### src/rtl/crg_rst_seq.sv
// Reset release sequencer: holds each channel reset for HOLD cycles after a request, then releases in parallel or staged order.
// Latency: rst_no[k] rises HOLD+1 edges after the last request/reset edge (parallel); staged releases are GAP cycles apart.
// Backpressure: none; rst_req_i overrides every transition. CRG_RST_SEQ_STUCK_EN adds sticky stuck-request flags.
module crg_rst_seq #(
  parameter int N           = 8,
  parameter int HOLD        = 1295,
  parameter int GAP         = 16,
  parameter int STUCK_LIMIT = 4096
) (
  input  logic         ref_clk_i,
  input  logic         rst_ni,
  input  logic [N-1:0] rst_req_i,
  input  logic         seq_en_i,
  output logic [N-1:0] rst_no,
  output logic         busy_o,
  output logic [N-1:0] stuck_o
);

  localparam int CW = $clog2(HOLD);
  localparam int GW = $clog2(GAP + 1);
  localparam logic [CW-1:0] HOLD_LAST = CW'(HOLD - 1);
  localparam logic [GW-1:0] GAP_LOAD  = GW'(GAP - 1);

  typedef enum logic [1:0] {
    ST_ASSERT = 2'd0,
    ST_WAIT   = 2'd1,
    ST_RUN    = 2'd2
  } chan_state_e;

  // Refuse to elaborate with parameters that would break the counter sizing.
  if (N < 1 || HOLD < 2 || GAP < 1 || STUCK_LIMIT < 1) begin : g_param_check
    $error("crg_rst_seq: illegal parameter combination");
  end

  chan_state_e   st_q  [N];
  chan_state_e   st_d  [N];
  logic [CW-1:0] cnt_q [N];
  logic [CW-1:0] cnt_d [N];
  logic [GW-1:0] gap_q;
  logic [GW-1:0] gap_d;
  logic [N-1:0]  grant;
  logic [N-1:0]  run_d;
  logic          staged_grant;

  // Grant selection: all WAIT channels in parallel mode; in staged mode only the
  // lowest WAIT channel whose lower neighbours are all RUN, and only once the gap
  // counter has drained. A channel requesting this cycle is never granted.
  always_comb begin
    logic lower_clear;
    grant       = '0;
    lower_clear = 1'b1;
    for (int k = 0; k < N; k++) begin
      if (st_q[k] == ST_WAIT && !rst_req_i[k]) begin
        if (!seq_en_i) begin
          grant[k] = 1'b1;
        end else if (lower_clear && gap_q == '0) begin
          grant[k] = 1'b1;
        end
      end
      if (st_q[k] != ST_RUN) begin
        lower_clear = 1'b0;
      end
    end
    staged_grant = seq_en_i && (|grant);
  end

  // Gap counter: reload on a staged grant, otherwise count down and park at 0.
  always_comb begin
    gap_d = gap_q;
    if (staged_grant) begin
      gap_d = GAP_LOAD;
    end else if (gap_q != '0) begin
      gap_d = gap_q - 1'b1;
    end
  end

  // Per-channel next state; a request wins over every other transition.
  always_comb begin
    for (int k = 0; k < N; k++) begin
      st_d[k]  = st_q[k];
      cnt_d[k] = cnt_q[k];
      if (rst_req_i[k]) begin
        st_d[k]  = ST_ASSERT;
        cnt_d[k] = '0;
      end else begin
        case (st_q[k])
          ST_ASSERT: begin
            if (cnt_q[k] == HOLD_LAST) begin
              st_d[k] = ST_WAIT;
            end else begin
              cnt_d[k] = cnt_q[k] + 1'b1;
            end
          end
          ST_WAIT: begin
            if (grant[k]) begin
              st_d[k] = ST_RUN;
            end
          end
          ST_RUN:  st_d[k] = ST_RUN;
          default: st_d[k] = ST_ASSERT;
        endcase
      end
      run_d[k] = (st_d[k] == ST_RUN);
    end
  end

  // State, counters and registered outputs; outputs reflect the next state.
  always_ff @(posedge ref_clk_i) begin
    if (!rst_ni) begin
      for (int k = 0; k < N; k++) begin
        st_q[k]  <= ST_ASSERT;
        cnt_q[k] <= '0;
      end
      gap_q  <= '0;
      rst_no <= '0;
      busy_o <= 1'b1;
    end else begin
      for (int k = 0; k < N; k++) begin
        st_q[k]  <= st_d[k];
        cnt_q[k] <= cnt_d[k];
      end
      gap_q  <= gap_d;
      rst_no <= run_d;
      busy_o <= ~(&run_d);
    end
  end

`ifdef CRG_RST_SEQ_STUCK_EN
  localparam int SW = $clog2(STUCK_LIMIT + 1);
  localparam logic [SW-1:0] STUCK_MAX  = SW'(STUCK_LIMIT);
  localparam logic [SW-1:0] STUCK_PREV = SW'(STUCK_LIMIT - 1);

  logic [SW-1:0] stk_cnt_q [N];
  logic [N-1:0]  stuck_q;

  // Count consecutive request cycles (saturating); flag latches until rst_ni.
  always_ff @(posedge ref_clk_i) begin
    if (!rst_ni) begin
      for (int k = 0; k < N; k++) begin
        stk_cnt_q[k] <= '0;
      end
      stuck_q <= '0;
    end else begin
      for (int k = 0; k < N; k++) begin
        if (rst_req_i[k]) begin
          if (stk_cnt_q[k] != STUCK_MAX) begin
            stk_cnt_q[k] <= stk_cnt_q[k] + 1'b1;
          end
          if (stk_cnt_q[k] >= STUCK_PREV) begin
            stuck_q[k] <= 1'b1;
          end
        end else begin
          stk_cnt_q[k] <= '0;
        end
      end
    end
  end

  assign stuck_o = stuck_q;
`else
  assign stuck_o = '0;
`endif

endmodule

### config.mk
export PLATFORM = asap7
export DESIGN_NAME = crg_rst_seq
export DESIGN_NICKNAME = d
export VERILOG_FILES = /design/src/rtl/crg_rst_seq.sv
export SDC_FILE = /design/constraint.sdc
export NUM_CORES = 1
export LEC_CHECK = 0
export ABC_AREA = 1
export BUFFER_PORTS_ARGS = -buffer_cell BUFx2_ASAP7_75t_R
export CAP_MARGIN = 20
export CORE_MARGIN = 1.2
export CORE_UTILIZATION = 55
export CORNER = WC
export DETAILED_ROUTE_END_ITERATION = 6
export PLACE_DENSITY = 0.74
export SYNTH_ARGS = -nofsm -noshare
export SYNTH_HDL_FRONTEND = slang
export SYNTH_SLANG_ARGS = --single-unit
### constraint.sdc
# times in ps, capacitances in fF
create_clock -name ref_clk_i -period 1200 [get_ports ref_clk_i]
set_clock_uncertainty 5 [all_clocks]
set_input_delay 60 -clock ref_clk_i [delete_from_list [all_inputs] [get_ports ref_clk_i]]
set_output_delay 60 -clock ref_clk_i [all_outputs]
set_load 5 [all_outputs]
### asap7_excerpts/config.mk
# From asap7/config.mk (excerpt)
# The design's config.mk overrides what is set with ?=.
export DONT_USE_CELLS          = *x1p*_ASAP7* *xp*_ASAP7*
export DONT_USE_CELLS          += SDF* ICG*
export IO_PLACER_H             ?= M4
export IO_PLACER_V             ?= M5
export PLACE_DENSITY ?= 0.60
export MIN_ROUTING_LAYER       ?= M2
export MIN_CLK_ROUTING_LAYER   ?= M4
export MAX_ROUTING_LAYER       ?= M7
### asap7_excerpts/tech.lef
# From asap7/lef/asap7_tech_1x_201209.lef (excerpt)
LAYER M2
  TYPE ROUTING ;
  DIRECTION HORIZONTAL ;
  WIDTH 0.018 ;
  PITCH 0.045 0.036 ;
END M2
LAYER M3
  TYPE ROUTING ;
  DIRECTION VERTICAL ;
  PITCH 0.036 ;
  WIDTH 0.018 ;
END M3
LAYER M4
  TYPE ROUTING ;
  DIRECTION HORIZONTAL ;
  PITCH 0.048 ;
  WIDTH 0.024 ;
END M4
LAYER M5
  TYPE ROUTING ;
  DIRECTION VERTICAL ;
  PITCH 0.048 ;
  WIDTH 0.024 ;
END M5
LAYER M6
  TYPE ROUTING ;
  DIRECTION HORIZONTAL ;
  PITCH 0.064 ;
  WIDTH 0.032 ;
END M6
LAYER M7
  TYPE ROUTING ;
  DIRECTION VERTICAL ;
  PITCH 0.064 ;
  WIDTH 0.032 ;
  TYPE ROUTING ;
  DIRECTION VERTICAL ;
END M7
# From asap7/lef/asap7sc7p5t_28_R_1x_220121a.lef (excerpt)
SITE asap7sc7p5t
  CLASS CORE ;
  SIZE 0.054 BY 0.270 ;
END asap7sc7p5t
### asap7_excerpts/setRC.tcl
# From asap7/setRC.tcl (excerpt)
# kohm/um and fF/um, for estimates until the routed wires are extracted.
set_layer_rc -layer M2 -resistance 4.62311E-02 -capacitance 1.84542E-01
set_layer_rc -layer M3 -resistance 3.63251E-02 -capacitance 1.53955E-01
set_layer_rc -layer M4 -resistance 2.03083E-02 -capacitance 1.89434E-01
set_layer_rc -layer M5 -resistance 1.93005E-02 -capacitance 1.71593E-01
set_layer_rc -layer M6 -resistance 1.18619E-02 -capacitance 1.76146E-01
set_layer_rc -layer M7 -resistance 1.25311E-02 -capacitance 1.47030E-01
set_wire_rc -signal -resistance 3.23151E-02 -capacitance 1.73323E-01
set_wire_rc -clock -resistance 5.13971E-02 -capacitance 1.44549E-01
### asap7_excerpts/cells.lib
/* An excerpt, not the whole library; the values are those that the flow read. Cells: for some kinds
   of gate, the type with the most instances after synthesis of run 1. Some cells of the worst setup
   path after layout of run 1 are included. Some of that path's arcs have their delay table, with
   only the index points near the path's slews and loads. Of an arc's conditions, only those that
   set its delay on the path are kept. Units and nominal conditions, the same in each file, are
   given once. Other cells, attributes and tables are omitted. */
/* asap7/lib/NLDM/asap7sc7p5t_AO_RVT_SS_nldm_211120.lib.gz */
library (asap7sc7p5t_AO_RVT_SS_nldm_211120) {
  delay_model : table_lookup;
  capacitive_load_unit (1,ff);
  leakage_power_unit : "1pW";
  time_unit : "1ps";
  voltage_unit : "1V";
  nom_temperature : 100;
  nom_voltage : 0.63;
  operating_conditions (PVT_0P63V_100C) {
    process : 1;
    temperature : 100;
    voltage : 0.63;
  }
  lu_table_template (delay_template_7x7_x1) {
    variable_1 : input_net_transition;
    variable_2 : total_output_net_capacitance;
  }
  cell (AOI21x1_ASAP7_75t_R) {
    area : 0.11664;
    pin (Y) {
      direction : output;
      function : "(!A1 * !B) + (!A2 * !B)";
      timing () {
        related_pin : "B";
        timing_sense : negative_unate;
        timing_type : combinational;
        when : "(A1 * !A2)";
        cell_rise (delay_template_7x7_x1) {
          index_1 ("40, 80");
          index_2 ("0.72, 1.44, 2.88");
          values ( \
            "24.5949, 30.3571, 39.7861", \
            "31.1011, 38.696, 51.1951" \
          );
        }
      }
    }
    pin (A1) {
      direction : input;
      capacitance : 1.02945;
      rise_capacitance : 1.02081;
      fall_capacitance : 1.02945;
    }
    pin (A2) {
      direction : input;
      capacitance : 0.885352;
      rise_capacitance : 0.885352;
      fall_capacitance : 0.883103;
    }
    pin (B) {
      direction : input;
      capacitance : 1.06635;
      rise_capacitance : 1.06635;
      fall_capacitance : 1.06424;
    }
  }
}
/* asap7/lib/NLDM/asap7sc7p5t_INVBUF_RVT_SS_nldm_220122.lib.gz */
library (asap7sc7p5t_INVBUF_RVT_SS_nldm_211120) {
  cell (INVx1_ASAP7_75t_R) {
    area : 0.04374;
    leakage_power () {
      value : 707.158;
    }
    pin (Y) {
      direction : output;
      function : "!A";
    }
    pin (A) {
      direction : input;
      capacitance : 0.578766;
      rise_capacitance : 0.578766;
      fall_capacitance : 0.578112;
    }
  }
}
/* asap7/lib/NLDM/asap7sc7p5t_OA_RVT_SS_nldm_211120.lib.gz */
library (asap7sc7p5t_OA_RVT_SS_nldm_211120) {
  lu_table_template (delay_template_7x7_x1) {
    variable_1 : input_net_transition;
    variable_2 : total_output_net_capacitance;
  }
  cell (OAI21x1_ASAP7_75t_R) {
    area : 0.11664;
    pin (Y) {
      direction : output;
      function : "(!A1 * !A2) + (!B)";
      timing () {
        related_pin : "A2";
        timing_sense : negative_unate;
        timing_type : combinational;
        cell_fall (delay_template_7x7_x1) {
          index_1 ("40, 80");
          index_2 ("0.72, 1.44");
          values ( \
            "18.8855, 22.7291", \
            "24.6344, 29.6402" \
          );
        }
      }
    }
    pin (A1) {
      direction : input;
      capacitance : 1.02824;
      rise_capacitance : 1.02824;
      fall_capacitance : 1.01848;
    }
    pin (A2) {
      direction : input;
      capacitance : 0.874367;
      rise_capacitance : 0.874367;
      fall_capacitance : 0.872499;
    }
    pin (B) {
      direction : input;
      capacitance : 1.16756;
      rise_capacitance : 1.16664;
      fall_capacitance : 1.16756;
    }
  }
}
/* asap7/lib/NLDM/asap7sc7p5t_SEQ_RVT_SS_nldm_220123.lib */
library (asap7sc7p5t_SEQ_RVT_SS_nldm_220123) {
  cell (DFFHQNx1_ASAP7_75t_R) {
    area : 0.2916;
    leakage_power () {
      value : 3148.24;
    }
    pin (QN) {
      direction : output;
      function : "IQN";
    }
    pin (CLK) {
      direction : input;
      capacitance : 0.446638;
      rise_capacitance : 0.446567;
      fall_capacitance : 0.446638;
    }
    pin (D) {
      direction : input;
      capacitance : 0.524726;
      rise_capacitance : 0.524726;
      fall_capacitance : 0.518657;
    }
    ff (IQN,IQNN) {
      clocked_on : "CLK";
      next_state : "!D";
    }
  }
}
/* asap7/lib/NLDM/asap7sc7p5t_SIMPLE_RVT_SS_nldm_211120.lib.gz */
library (asap7sc7p5t_SIMPLE_RVT_SS_nldm_211120) {
  lu_table_template (delay_template_7x7_x1) {
    variable_1 : input_net_transition;
    variable_2 : total_output_net_capacitance;
  }
  cell (AND3x1_ASAP7_75t_R) {
    area : 0.08748;
    pin (Y) {
      direction : output;
      function : "(A * B * C)";
      timing () {
        related_pin : "A";
        timing_sense : positive_unate;
        timing_type : combinational;
        cell_rise (delay_template_7x7_x1) {
          index_1 ("10, 20, 40, 80");
          index_2 ("0.72, 1.44");
          values ( \
            "33.5846, 39.4372", \
            "36.3848, 42.2546", \
            "42.2451, 48.0964", \
            "51.2541, 57.2655" \
          );
        }
      }
    }
    pin (A) {
      direction : input;
      capacitance : 0.548668;
      rise_capacitance : 0.547046;
      fall_capacitance : 0.548668;
    }
    pin (B) {
      direction : input;
      capacitance : 0.511133;
      rise_capacitance : 0.511133;
      fall_capacitance : 0.501984;
    }
    pin (C) {
      direction : input;
      capacitance : 0.510343;
      rise_capacitance : 0.510343;
      fall_capacitance : 0.499426;
    }
  }
  cell (NAND2x1_ASAP7_75t_R) {
    area : 0.08748;
    leakage_power () {
      value : 1019.9;
    }
    pin (Y) {
      direction : output;
      function : "(!A) + (!B)";
      timing () {
        related_pin : "B";
        timing_sense : negative_unate;
        timing_type : combinational;
        cell_rise (delay_template_7x7_x1) {
          index_1 ("40, 80");
          index_2 ("0.72, 1.44, 2.88");
          values ( \
            "23.1055, 29.3877, 39.2225", \
            "30.7731, 39.3122, 52.6255" \
          );
        }
      }
    }
    pin (A) {
      direction : input;
      capacitance : 0.924899;
      rise_capacitance : 0.924899;
      fall_capacitance : 0.89242;
    }
    pin (B) {
      direction : input;
      capacitance : 0.924444;
      rise_capacitance : 0.924352;
      fall_capacitance : 0.924444;
    }
  }
  cell (NOR2x1_ASAP7_75t_R) {
    area : 0.08748;
    leakage_power () {
      value : 1352.53;
    }
    pin (Y) {
      direction : output;
      function : "(!A * !B)";
    }
    pin (A) {
      direction : input;
      capacitance : 0.940205;
      rise_capacitance : 0.913092;
      fall_capacitance : 0.940205;
    }
    pin (B) {
      direction : input;
      capacitance : 0.955654;
      rise_capacitance : 0.955654;
      fall_capacitance : 0.953931;
    }
  }
}
# Use of the excerpt's cells after synthesis of run 1
# synth_cell_usage
cell	n	area_um2
INVx1	112	4.899
DFFHQNx1	110	32.076
NAND2x1	96	8.398
NOR2x1	82	7.173
AOI21x1	73	8.515
OAI21x1	47	5.482
AND3x1	32	2.799
types not in the excerpt (34)	261	31.172
all cells	813	100.515

# Worst setup path after layout of run 1, arc by arc
# Extracted parasitics: loads include the wires, and delays are computed at the effective capacitance, not at the whole load.
# layout_path_start
kind	register to register
launch_clk_at_ps	98.5
# layout_arcs
cell	pins	edges	input_wire_delay_ps	input_slew_ps	fanout	load_fF	cell_delay_ps	t_out_ps
DFFHQNx1	CLK -> QN	rise -> fall	0.0	45.6	3	3.76	109.7	208.2
INVx2	A -> Y	fall -> rise	0.5	65.0	3	2.84	31.2	239.9
AND4x1	A -> Y	rise -> rise	0.2	37.4	1	0.71	47.5	287.6
AND3x1	A -> Y	rise -> rise	0.1	23.8	2	1.24	41.7	329.3
AO21x1	A1 -> Y	rise -> rise	0.0	28.6	14	12.26	104.5	433.8
INVx2	A -> Y	rise -> fall	0.8	187.8	6	5.84	63.3	498.0
NAND2x1	B -> Y	fall -> rise	0.3	72.2	3	2.61	47.6	545.9
OAI21x1	A2 -> Y	rise -> fall	0.2	56.3	1	1.39	25.2	571.2
AOI21x1	B -> Y	fall -> rise	0.2	43.1	1	0.95	26.9	598.3
# layout_path_end
arrival_ps	598.4
required_time_ps	1276.9
setup_slack_ps	678.5

==> metrics.yaml, run 1 <==
status: "complete, no violations"
post-place-ws_ps: 685
drv_slew: 0
core_area_um2: 178
grt_start_max_net_pins: 20
grt_pass1_wl_mm: 2.48
peakVddDrop_mv: 0.626
final_common_cell: "INVx1"
critPathMaxFanout: 14
cellLeakagePower_nw: 1260
synth_cells: 813
cts.sinks: 110
yosys_warnings: 1
p_int_mw: 0.120
syn_area_um2: 101
min_period_ps: 522
die_w_um: 15.9
synth_seq_cells: 110
pwr-share-clk_pct: 30.7
via_per_inst: 6.54
setup_viol: 0
layout_setup_ws_ps: 678
start_util_pct: 56.5
hold_viol: 0
min_period_over_period_pct: 43.5
clockRootBuffer: "BUFx4"
vias: 6041
crit_arrival_ps: 598
critPathRequiredTime_ps: 1277
drc: 0
ant_nets: 0
rsz0062_at_grt: "no"
antenna_cells: 0
crit_type: "reg -> reg"
p_total_mw: 0.169
synth_cell_types: 41
start_kind: "flop"
rows: 49
gp_congestion: 0.584
cts-buffers-inserted: 9
fillers: 922
wl_mm: 1.42
hp-class: "in -> reg"
drt-pass1-iter-count: 4
p_comb_share_pct: 15.0
maxCapViolations: 0
grt_pass1_vias: 6055
grt_use_total_pct: 7.26
die_area_um2: 253
postCtsSetupBuffers: 0
power_density_nw_per_um2: 1610
portBuffers: 19
syn_to_final_growth_pct: 4.38
wl_per_cell_um: 1.53
final_cell_mix: "112 x INVx1, 110 x DFFHQNx1, 96 x NAND2x1"
fin_setup_tns_ps: 0
num-nets-final: 831
cts_buffer_depth: 2
seq_area_frac_synth_pct: 31.9
slew_headroom_pct: 23.4
clock_latency_ps: 101
synthArstFlopShare_pct: 0
worst_slew_pin_slew_ps: 245
final_layout_size_suffix_gt1_share_pct: 21.9
p_seq_share_pct: 54.3
dp_hpwl_mm: 1.10
cts_tree: "done"
swShare_pct: 28.3
yosys_most_used_dff: "DFFHQNx1"
cts.clk_slew.worst_paths_ps: 50
drtIter0Drc: 94
die_h_um: 15.9
power.net_switching_mw: 0.0477
overflow: 0
timing.hold.ws_ps: 10.4
cts_max_level: 3
syn_avg_cell_area_um2: 0.124
cp-end-kind: "flop"
pin_count: 28
max_freq_ghz: 1.92
repair_timing:
| item | CTS | global route |
|---|---|---|
| gates resized for setup | 0 | 0 |
| hold endpoints to repair | 3 | 1 |
| hold buffers | 3 | 1 |
per-layer routing:
layer | wire length, um | vias up | GRT usage [%] | part of all wire (%)
M7 | 0 | - | 0 | 0
M6 | 0 | 0 | 0 | 0
M5 | 36 | 0 | 1.90 | 2.5
M4 | 74 | 32 | 1.89 | 5.2
M3 | 746 | 156 | 15.7 | 53
M2 | 559 | 3268 | 15.5 | 39
M1 | - | 2585 | - | -
flip-flops by register name (all words and copies together) (netlist names):
name	count
cnt_q	88
st_q	15
gap_q	5
busy_o	1
rst_no	1
area by class of cell:
cell class / instances / area [um^2] / area share (%)
Tie cell: 8 / 0.350 / 0.334
Sequential cell: 110 / 32.1 / 30.6
Multi-Input combinational cell: 548 / 60.3 / 57.4
Inverter: 119 / 5.34 / 5.09
Timing Repair Buffer: 24 / 1.75 / 1.67
Clock inverter: 4 / 0.598 / 0.570
Clock buffer: 12 / 1.68 / 1.60
Tap cell: 98 / 2.86 / 2.72
power by group through the flow:
stage / clock (mW) / sequential (mW) / combinational (mW)
6_report: 0.0517 / 0.0915 / 0.0252
5_1_grt: 0.0553 / 0.0917 / 0.0266
4_1_cts: 0.0530 / 0.0915 / 0.0253
3_5_place_dp: 0 / 0.0953 / 0.0251
3_3_place_gp: 0 / 0.0952 / 0.0247
2_1_floorplan: 0 / 0.0950 / 0.0231
path summary, 6_finish.rpt:
kind / from / end / slack [ps] / depth (start not counted)
setup / recovery: cnt_q[1][25] / cnt_q[1][25] / 678 / 8
hold / removal: rst_req_i[6] / st_q[1][5] / 10 / 3
setup reg to reg: cnt_q[1][25] / cnt_q[1][25] / 678 / 8
hold reg to reg: cnt_q[1][9] / cnt_q[1][9] / 73 / 1
stage by stage:
step / cells / util, % / instance area, um^2
6_report: 923 / 59.0 / 105
5_1_grt: 923 / 59.0 / 105
2_1_floorplan: 820 / - / 101
3_5_place_dp: 903 / 57.5 / 102
3_3_place_gp: 903 / 57.5 / 102
4_1_cts: 922 / 58.9 / 105
worst max-delay path: stages (launching register included):
cell	delay (ps)
DFFHQNx1	110
INVx2	31
AND4x1	48
AND3x1	42
AO21x1	104
INVx2	63
NAND2x1	48
OAI21x1	25
AOI21x1	27
logic make-up (layout without fill, tap and decap cells):
group / Yosys count / in the layout / synth area share, %
other cells: 1 / 8 / 0.0435
xor+xnor: 48 / 48 / 7.67
flops: 110 / 110 / 31.9
buf+inv: 154 / 159 / 8.08
compound gates: 166 / 166 / 18.6
simple gates: 334 / 334 / 33.7
synth_stat cells, types with 3 or more instances:
library cell	n	area, um^2
OR2x2	13	1.14
BUFx2	27	1.97
OA21x2	13	1.33
NOR3x1	15	2.41
AO21x1	23	2.01
AO32x1	3	0.350
AND5x1	4	0.467
BUFx4f	4	0.467
AND2x2	36	3.15
INVx2	5	0.292
NAND2x2	3	0.437
AND3x1	32	2.80
AND4x1	11	1.12
AOI21x1	73	8.51
OAI21x1	47	5.48
DFFHQNx1	110	32.1
NOR2x1	82	7.17
NOR2x2	8	1.17
XOR2x2	45	7.22
OR3x1	6	0.525
NAND2x1	96	8.40
NAND3x1	16	2.57
BUFx3	4	0.350
INVx1	112	4.90
No activity file was read; power rests on OpenSTA's default activity.
==> run 2: changes to the inputs <==
--- a/config.mk
+++ b/config.mk
@@ -5,14 +5,14 @@
 export SDC_FILE = /design/constraint.sdc
 export NUM_CORES = 1
 export LEC_CHECK = 0
-export ABC_AREA = 1
+export ABC_AREA = 0
 export BUFFER_PORTS_ARGS = -buffer_cell BUFx2_ASAP7_75t_R
 export CAP_MARGIN = 20
 export CORE_MARGIN = 1.2
 export CORE_UTILIZATION = 55
 export CORNER = WC
 export DETAILED_ROUTE_END_ITERATION = 6
-export PLACE_DENSITY = 0.74
+export PLACE_DENSITY = 0.75
 export SYNTH_ARGS = -nofsm -noshare
 export SYNTH_HDL_FRONTEND = slang
 export SYNTH_SLANG_ARGS = --single-unit
==> constraint.sdc (replaced) <==
# times in ps, capacitances in fF
create_clock -name ref_clk_i -period 530 [get_ports ref_clk_i]
set_clock_uncertainty 5 [all_clocks]
set_input_delay 26.5 -clock ref_clk_i [delete_from_list [all_inputs] [get_ports ref_clk_i]]
set_output_delay 26.5 -clock ref_clk_i [all_outputs]
set_load 5 [all_outputs]
==> metrics.yaml, run 2 <==
hp-class: "in -> reg"  # unchanged
dp_hpwl_um: 814  # was 1.10 mm
layout_setup_ws_ps: 17.6  # was 678 ps
cpMaxStageDelayCell: "DFFHQNx1"  # unchanged
clock_latency_ps: 99  # was 101 ps
p_int_mw: 0.269  # was 0.120 mW
hold_viol: 0  # unchanged
p_seq_share_pct: 57.3  # was 54.3%
dr_wl_m3_um: 553  # was 746 um
final_common_cell: "DFFHQNx1"  # was INVx1
crit_chain: "NAND2x1 > OR4x1 > OR4x1 > OR2x2 > OR4x1 > XOR2x2 > AND2x2"  # was INVx2 > AND4x1 > AND3x1 > AO21x1 > INVx2 > NAND2x1 > OAI21x1 > AOI21x1
slew_headroom_pct: 40.3  # was 23.4%
yosys-top-cells-count: "110 x DFFHQNx1, 68 x AND3x1, 58 x NAND2x1, 47 x INVx1, 41 x OR3x1"  # was 112 x INVx1, 110 x DFFHQNx1, 96 x NAND2x1, 82 x NOR2x1, 73 x AOI21x1
core_area_um2: 132  # was 178 um^2
largest_register_ff_count: 88  # unchanged
setup_viol: 0  # unchanged
gp_congestion: 0.544  # was 0.584
fillers: 660  # was 922
yosys_most_used_dff: "DFFHQNx1"  # unchanged
wl_m4_um: 75  # was 74 um
synth_seq_cells: 110  # unchanged
critical_path.reg2reg.startpoint: "st_q[0][6]"  # was cnt_q[1][25]
final_cell_mix: "110 x DFFHQNx1, 68 x AND3x1, 62 x BUFx2"  # was 112 x INVx1, 110 x DFFHQNx1, 96 x NAND2x1
grt_pass1_vias: 4588  # was 6055
synth.most_common_cell: "DFFHQNx1"  # was INVx1
ant_nets: 0  # unchanged
clockRootBuffer: "BUFx4"  # unchanged
status: "complete, no violations"  # unchanged
path_common_cell: "OR4x1"  # was INVx2
min_period_over_period_pct: 96.7  # was 43.5%
p_comb_share_pct: 10.0  # was 15.0%
reg2reg_to: "cnt_q[0][43]"  # was cnt_q[1][25]
drt-pass1-iter-count: 3  # was 4
cp_top_family: "simple AND/OR/NAND/NOR gates"  # was compound AO/OA/AOI/OAI gates
yosys_warnings: 1  # unchanged
cts_tree: "done"  # unchanged
peakVddDrop_mv: 2.12  # was 0.626 mV
synth_area_leaders: "DFFHQNx1 43%, AND3x1 7.9%, NAND2x1 6.8%"  # was DFFHQNx1 32%, AOI21x1 8.5%, NAND2x1 8.4%
cts_max_level: 3  # unchanged
overflow: 0  # unchanged
synth_cells: 573  # was 813
power_density_nw_per_um2: 4380  # was 1610 nW/um^2
hold_path.startpoint: "rst_req_i[1]"  # was rst_req_i[6]
regMostFlops: "cnt_q"  # unchanged
grt_pass1_wl_mm: 1.91  # was 2.48 mm
die_area_um2: 198  # was 253 um^2
syn_avg_cell_area_um2: 0.131  # was 0.124 um^2
syn_area_um2: 74.9  # was 101 um^2
final_layout_size_suffix_gt1_share_pct: 26.6  # was 21.9%
crit_type: "reg -> reg"  # unchanged
synth_top_area_share_pct: 42.9  # was 31.9%
seq_area_frac_synth_pct: 42.9  # was 31.9%
cts-buffers-inserted: 9  # unchanged
drc: 0  # unchanged
drv_slew: 0  # unchanged
grt_use_total_pct: 7.23  # was 7.26%
via_per_inst: 6.89  # was 6.54
cellLeakagePower_nw: 1040  # was 1260 nW
worst_slew_pin_slew_ps: 191  # was 245 ps
swShare_pct: 24.2  # was 28.3%
die_h_um: 14.1  # was 15.9 um
max_freq_ghz: 1.95  # was 1.92 GHz
wl_mm: 1.11  # was 1.42 mm
critPathMaxFanout: 5  # was 14
min_period_ps: 512  # was 522 ps
drtIter0Drc: 104  # was 94
synthArstFlopShare_pct: 0  # unchanged
synth_top_area_cell: "DFFHQNx1"  # unchanged
ff2ff_path_depth: 7  # was 8
cts.sinks: 110  # unchanged
post-place-ws_ps: 24.3  # was 685 ps
pin_count: 28  # unchanged
synth_cell_types: 33  # was 41
syn_to_final_growth_pct: 8.69  # was 4.38%
pwr-share-clk_pct: 32.7  # was 30.7%
maxCapViolations: 0  # unchanged
antenna_cells: 0  # unchanged
fin_setup_tns_ps: 0  # unchanged
top_regs: "cnt_q (88), st_q (15), gap_q (5)"  # unchanged
max_stage_delay_ps: 103  # was 110 ps
cts_buffer_depth: 2  # unchanged
cts.clk_slew.worst_paths_ps: 47  # was 50 ps
crit_arrival_ps: 587  # was 598 ps
m2Wirelength_um: 458  # was 559 um
critPathRequiredTime_ps: 605  # was 1277 ps
die_w_um: 14.1  # was 15.9 um
start_util_pct: 56.9  # was 56.5%
cp-end-kind: "flop"  # unchanged
power.net_switching_mw: 0.0863  # was 0.0477 mW
wl_per_cell_um: 1.57  # was 1.53 um
num-nets-final: 627  # was 831
worstHoldPathCells: 3  # unchanged
rows: 42  # was 49
whs_endpoint: "cnt_q[0][18]"  # was st_q[1][5]
portBuffers: 19  # unchanged
path_buf_inv: 0  # was 2
start_kind: "flop"  # unchanged
r2r_slack_ps: 18  # was 678 ps
vias: 4856  # was 6041
grt_start_max_net_pins: 18  # was 20
rsz0062_at_grt: "no"  # unchanged
## run 2: changes by cell type in the layout (fill, tap and decap cells not counted), sizes merged, moves of 25 or more
cell	previous run	this run
INV	122	49
AND3	33	68
NOR2	90	17
NAND2	99	60
XOR2	46	15
AOI21	73	9
OR3	7	41
OR4	1	26
BUF	36	75
## run 2: power by group through the flow
stage / registers [mW] / logic [mW] / clock network, mW
floorplan: 0.213 / 0.0302 / 0
global placement: 0.212 / 0.0336 / 0
detailed placement: 0.212 / 0.0341 / 0
CTS: 0.204 / 0.0355 / 0.119
global route: 0.204 / 0.0373 / 0.124
finish: 0.204 / 0.0356 / 0.116
## run 2: area by class of cell
class / instances / area (um^2) / area share, %
inverter: 47 / 2.06 / 2.53
sequential: 110 / 32.1 / 39.4
tie: 8 / 0.350 / 0.430
timing repair buffer: 61 / 4.45 / 5.47
multi-input combinational: 379 / 37.9 / 46.6
clock buffer: 14 / 1.87 / 2.29
clock inverter: 2 / 0.219 / 0.269
tap: 84 / 2.45 / 3.01
## run 2: worst max-delay path by stage
stage,slack (ps),depth (start not counted),endpoint,from
2_1_floorplan,19,7,cnt_q[0][43],rst_no[3]
3_3_place_gp,34,7,cnt_q[0][43],st_q[0][6]
3_5_place_dp,24,7,cnt_q[0][43],st_q[0][6]
4_1_cts,17,7,cnt_q[0][43],st_q[0][6]
5_1_grt,5,7,cnt_q[0][43],st_q[0][6]
6_report,18,7,cnt_q[0][43],st_q[0][6]
## run 2: timing repair
| action | in CTS | in global routing |
|---|---|---|
| resized for setup | 0 | 0 |
| setup buffers | 0 | 0 |
| hold buffers | 16 | 0 |
| hold endpoints to repair | 43 | 0 |
## run 2: cells by family after synthesis
| group | Yosys count | synth area share, % |
|---|---|---|
| AOI/OAI and AO/OA | 68 | 10.4 |
| buffers and inverters | 83 | 6.47 |
| xor gates and xnor gates | 19 | 4.11 |
| and+or+nand+nor | 292 | 36.1 |
| DFF | 110 | 42.9 |
| other | 1 | 0.0584 |
## run 2: worst register-to-register path, stage by stage, from the launching register on
cell,delay [ps]
DFFHQNx1,103
NAND2x1,39
OR4x1,69
OR4x1,73
OR2x2,53
OR4x1,69
XOR2x2,54
AND2x2,28
## run 2: per-stage QoR
step	total power [mW]	utilization, %	hold slack (ps)	instance area (um^2)	instances
6_report	0.356	61.8	2.19	81.4	705
5_1_grt	0.366	61.8	0.857	81.4	705
2_1_floorplan	0.243	-	16.3	75.2	580
3_5_place_dp	0.247	59.3	57.5	78.1	673
3_3_place_gp	0.246	59.3	56.0	78.1	673
4_1_cts	0.358	61.8	0.0234	81.4	705
## run 2: per-layer routing
| layer | vias to the layer above | GRT usage [%] | part of all wire (%) |
|---|---|---|---|
| M7 | - | 0 | 0 |
| M6 | 0 | 0 | 0 |
| M5 | 0 | 1.85 | 2.1 |
| M4 | 23 | 2.72 | 6.8 |
| M3 | 197 | 14.5 | 50 |
| M2 | 2603 | 16.1 | 41 |
| M1 | 2033 | - | - |
==> run 3: changes to the inputs <==
--- a/config.mk
+++ b/config.mk
@@ -12,7 +12,7 @@
 export CORE_UTILIZATION = 55
 export CORNER = WC
 export DETAILED_ROUTE_END_ITERATION = 6
-export PLACE_DENSITY = 0.75
+export PLACE_DENSITY = 0.78
 export SYNTH_ARGS = -nofsm -noshare
 export SYNTH_HDL_FRONTEND = slang
 export SYNTH_SLANG_ARGS = --single-unit
==> constraint.sdc (replaced) <==
# times in ps, capacitances in fF
create_clock -name ref_clk_i -period 450 [get_ports ref_clk_i]
set_clock_uncertainty 5 [all_clocks]
set_input_delay 22.5 -clock ref_clk_i [delete_from_list [all_inputs] [get_ports ref_clk_i]]
set_output_delay 22.5 -clock ref_clk_i [all_outputs]
set_load 5 [all_outputs]
==> metrics.yaml, run 3 (same netlist as run 2, synthesis figures left out) <==
dp.cells: 733  # was 673
start_kind: "flop"  # unchanged
crit_chain: "BUFx3 > INVx1 > OR4x1 > OA31x2 > BUFx6f > OR3x1 > NAND2x1 > OA211x2 > OA22x2"  # was NAND2x1 > OR4x1 > OR4x1 > OR2x2 > OR4x1 > XOR2x2 > AND2x2
wl_per_cell_um: 1.56  # was 1.57 um
drc: 0  # unchanged
largest_register_ff_count: 88  # unchanged
grt_pass1_wl_mm: 2.07  # was 1.91 mm
hp-class: "in -> reg"  # unchanged
min_period_ps: 465  # was 512 ps
layout.cells.non_filler: 789  # was 705
core_area_um2: 132  # unchanged
critPathRequiredTime_ps: 524  # was 605 ps
drt-pass1-iter-count: 4  # was 3
final_layout_size_suffix_gt1_share_pct: 35.6  # was 26.6%
max_stage_delay_ps: 91  # was 103 ps
final_util_pct: 66.8  # was 61.8%
hold_viol: 0  # unchanged
violations: "negative setup slack"
syn_to_final_growth_pct: 17.6  # was 8.69%
crit_type: "reg -> reg"  # unchanged
die_h_um: 14.1  # unchanged
status: "finished, violations left"  # was complete, no violations
drv_slew: 0  # unchanged
grt_use_total_pct: 7.78  # was 7.23%
final_common_cell: "BUFx2"  # was DFFHQNx1
die_area_um2: 198  # unchanged
via_per_inst: 6.62  # was 6.89
critPathMaxFanout: 5  # unchanged
die_w_um: 14.1  # unchanged
final_cell_mix: "137 x BUFx2, 110 x DFFHQNx1, 68 x AND3x1"  # was 110 x DFFHQNx1, 68 x AND3x1, 62 x BUFx2
cts_tree: "done"  # unchanged
overflow: 0  # unchanged
ant_nets: 0  # unchanged
min_period_over_period_pct: 103  # was 96.7%
clock_latency_ps: 100  # was 99 ps
regMostFlops: "cnt_q"  # unchanged
max_freq_ghz: 2.15  # was 1.95 GHz
peakVddDrop_mv: 1.98  # was 2.12 mV
top_regs: "cnt_q (88), st_q (15), gap_q (5)"  # unchanged
power_density_nw_per_um2: 5000  # was 4380 nW/um^2
cp-end-kind: "flop"  # unchanged
crit_arrival_ps: 539  # was 587 ps
wl_mm: 1.23  # was 1.11 mm
dp_hpwl_um: 884  # was 814 um
layout_setup_ws_ps: -15.0  # was 17.6 ps
cpMaxStageDelayCell: "DFFHQNx1"  # unchanged
cts_buffer_depth: 2  # unchanged
pin_count: 28  # unchanged
drtIter0Drc: 129  # was 104
cts-buffers-inserted: 9  # unchanged
cp_top_family: "simple AND/OR/NAND/NOR gates"  # unchanged
portBuffers: 19  # unchanged
maxCapViolations: 0  # unchanged
slew_headroom_pct: 30.8  # was 40.3%
antenna_cells: 0  # unchanged
clockRootBuffer: "BUFx4"  # unchanged
cts_max_level: 3  # unchanged
path_buf_inv: 3  # was 0
vias: 5224  # was 4856
gp_congestion: 0.559  # was 0.544
num-nets-final: 711  # was 627
grt_pass1_vias: 4942  # was 4588
setup_viol: 13  # was 0
rsz0062_at_grt: "yes"  # was no
cellLeakagePower_nw: 1190  # was 1040 nW
timing.hold.ws_ps: 3.37  # was 2.19 ps
cts.clk_slew.worst_paths_ps: 45  # was 47 ps
grt_start_max_net_pins: 18  # unchanged
cts.sinks: 110  # unchanged
rows: 42  # unchanged
worst_slew_pin_slew_ps: 221  # was 191 ps
start_util_pct: 56.9  # unchanged
## run 3: changes by cell type in the layout (fill, tap and decap cells not counted), sizes merged
cell and delta:
BUF +83, INV +1
## run 3: per-layer routing
metal	GRT usage [%]	vias up	routed length, um
M1	-	2200	-
M3	16.1	189	617
M4	2.44	30	83
M5	1.90	0	24
M6	0	0	0
M2	17.4	2805	505
M7	0	-	0
## run 3: through the flow
stage | setup TNS [ps] | setup WS [ps] | instance area, um^2 | power (mW)
after detailed placement | -83.0 | -11.9 | 82.6 | 0.298
after CTS | -54.8 | -10.5 | 86.9 | 0.440
after floorplan | -491 | -59.1 | 75.3 | 0.286
after global routing | -302 | -26.5 | 88.0 | 0.450
after global placement | -17.3 | -4.10 | 82.6 | 0.297
final | -137 | -15.0 | 88.0 | 0.440
## run 3: cell type report
cell class | count | area, um^2
clock buffers | 13 | 2.07
clock inverters | 3 | 0.219
fillers | 634 | 43.7
inverters | 47 | 2.07
multi-input cells | 379 | 38.0
flip-flops and latches | 110 | 32.1
well taps | 84 | 2.45
tie cells | 8 | 0.350
repair buffers | 145 | 10.8
## run 3: what timing repair did
| action | in CTS | in global routing |
|---|---|---|
| gates resized for setup | 1 | 5 |
| hold buffers | 18 | 1 |
| setup buffers | 9 | 12 |
| endpoints found under the setup margin | 11 | 19 |
| pin swaps | 11 | 28 |
| endpoints found under the hold margin | 46 | 1 |
## run 3: where the power goes
part	internal [mW]	switching [mW]	leakage [nW]
Sequential	0.234	0.00366	280
Combinational	0.0259	0.0276	866
Clock	0.0743	0.0737	43.0
## run 3: path summary, 6_finish.rpt
check | slack [ps] | end | cells past startpoint | startpoint
setup reg to reg | -15 | gap_q[2] | 9 | st_q[0][4]
hold / removal | 3 | cnt_q[1][34] | 4 | rst_req_i[7]
hold reg to reg | 89 | st_q[1][6] | 1 | st_q[1][7]
setup / recovery | -15 | gap_q[2] | 9 | st_q[0][4]
## run 3: worst reg2reg max path: cells and delay by family (launching register included)
| kind | cells | stage delay (ps) |
|---|---|---|
| AOI/OAI and AO/OA | 3 | 128 |
| buffers and inverters | 3 | 82 |
| DFF | 1 | 91 |
| and+or+nand+nor | 3 | 139 |
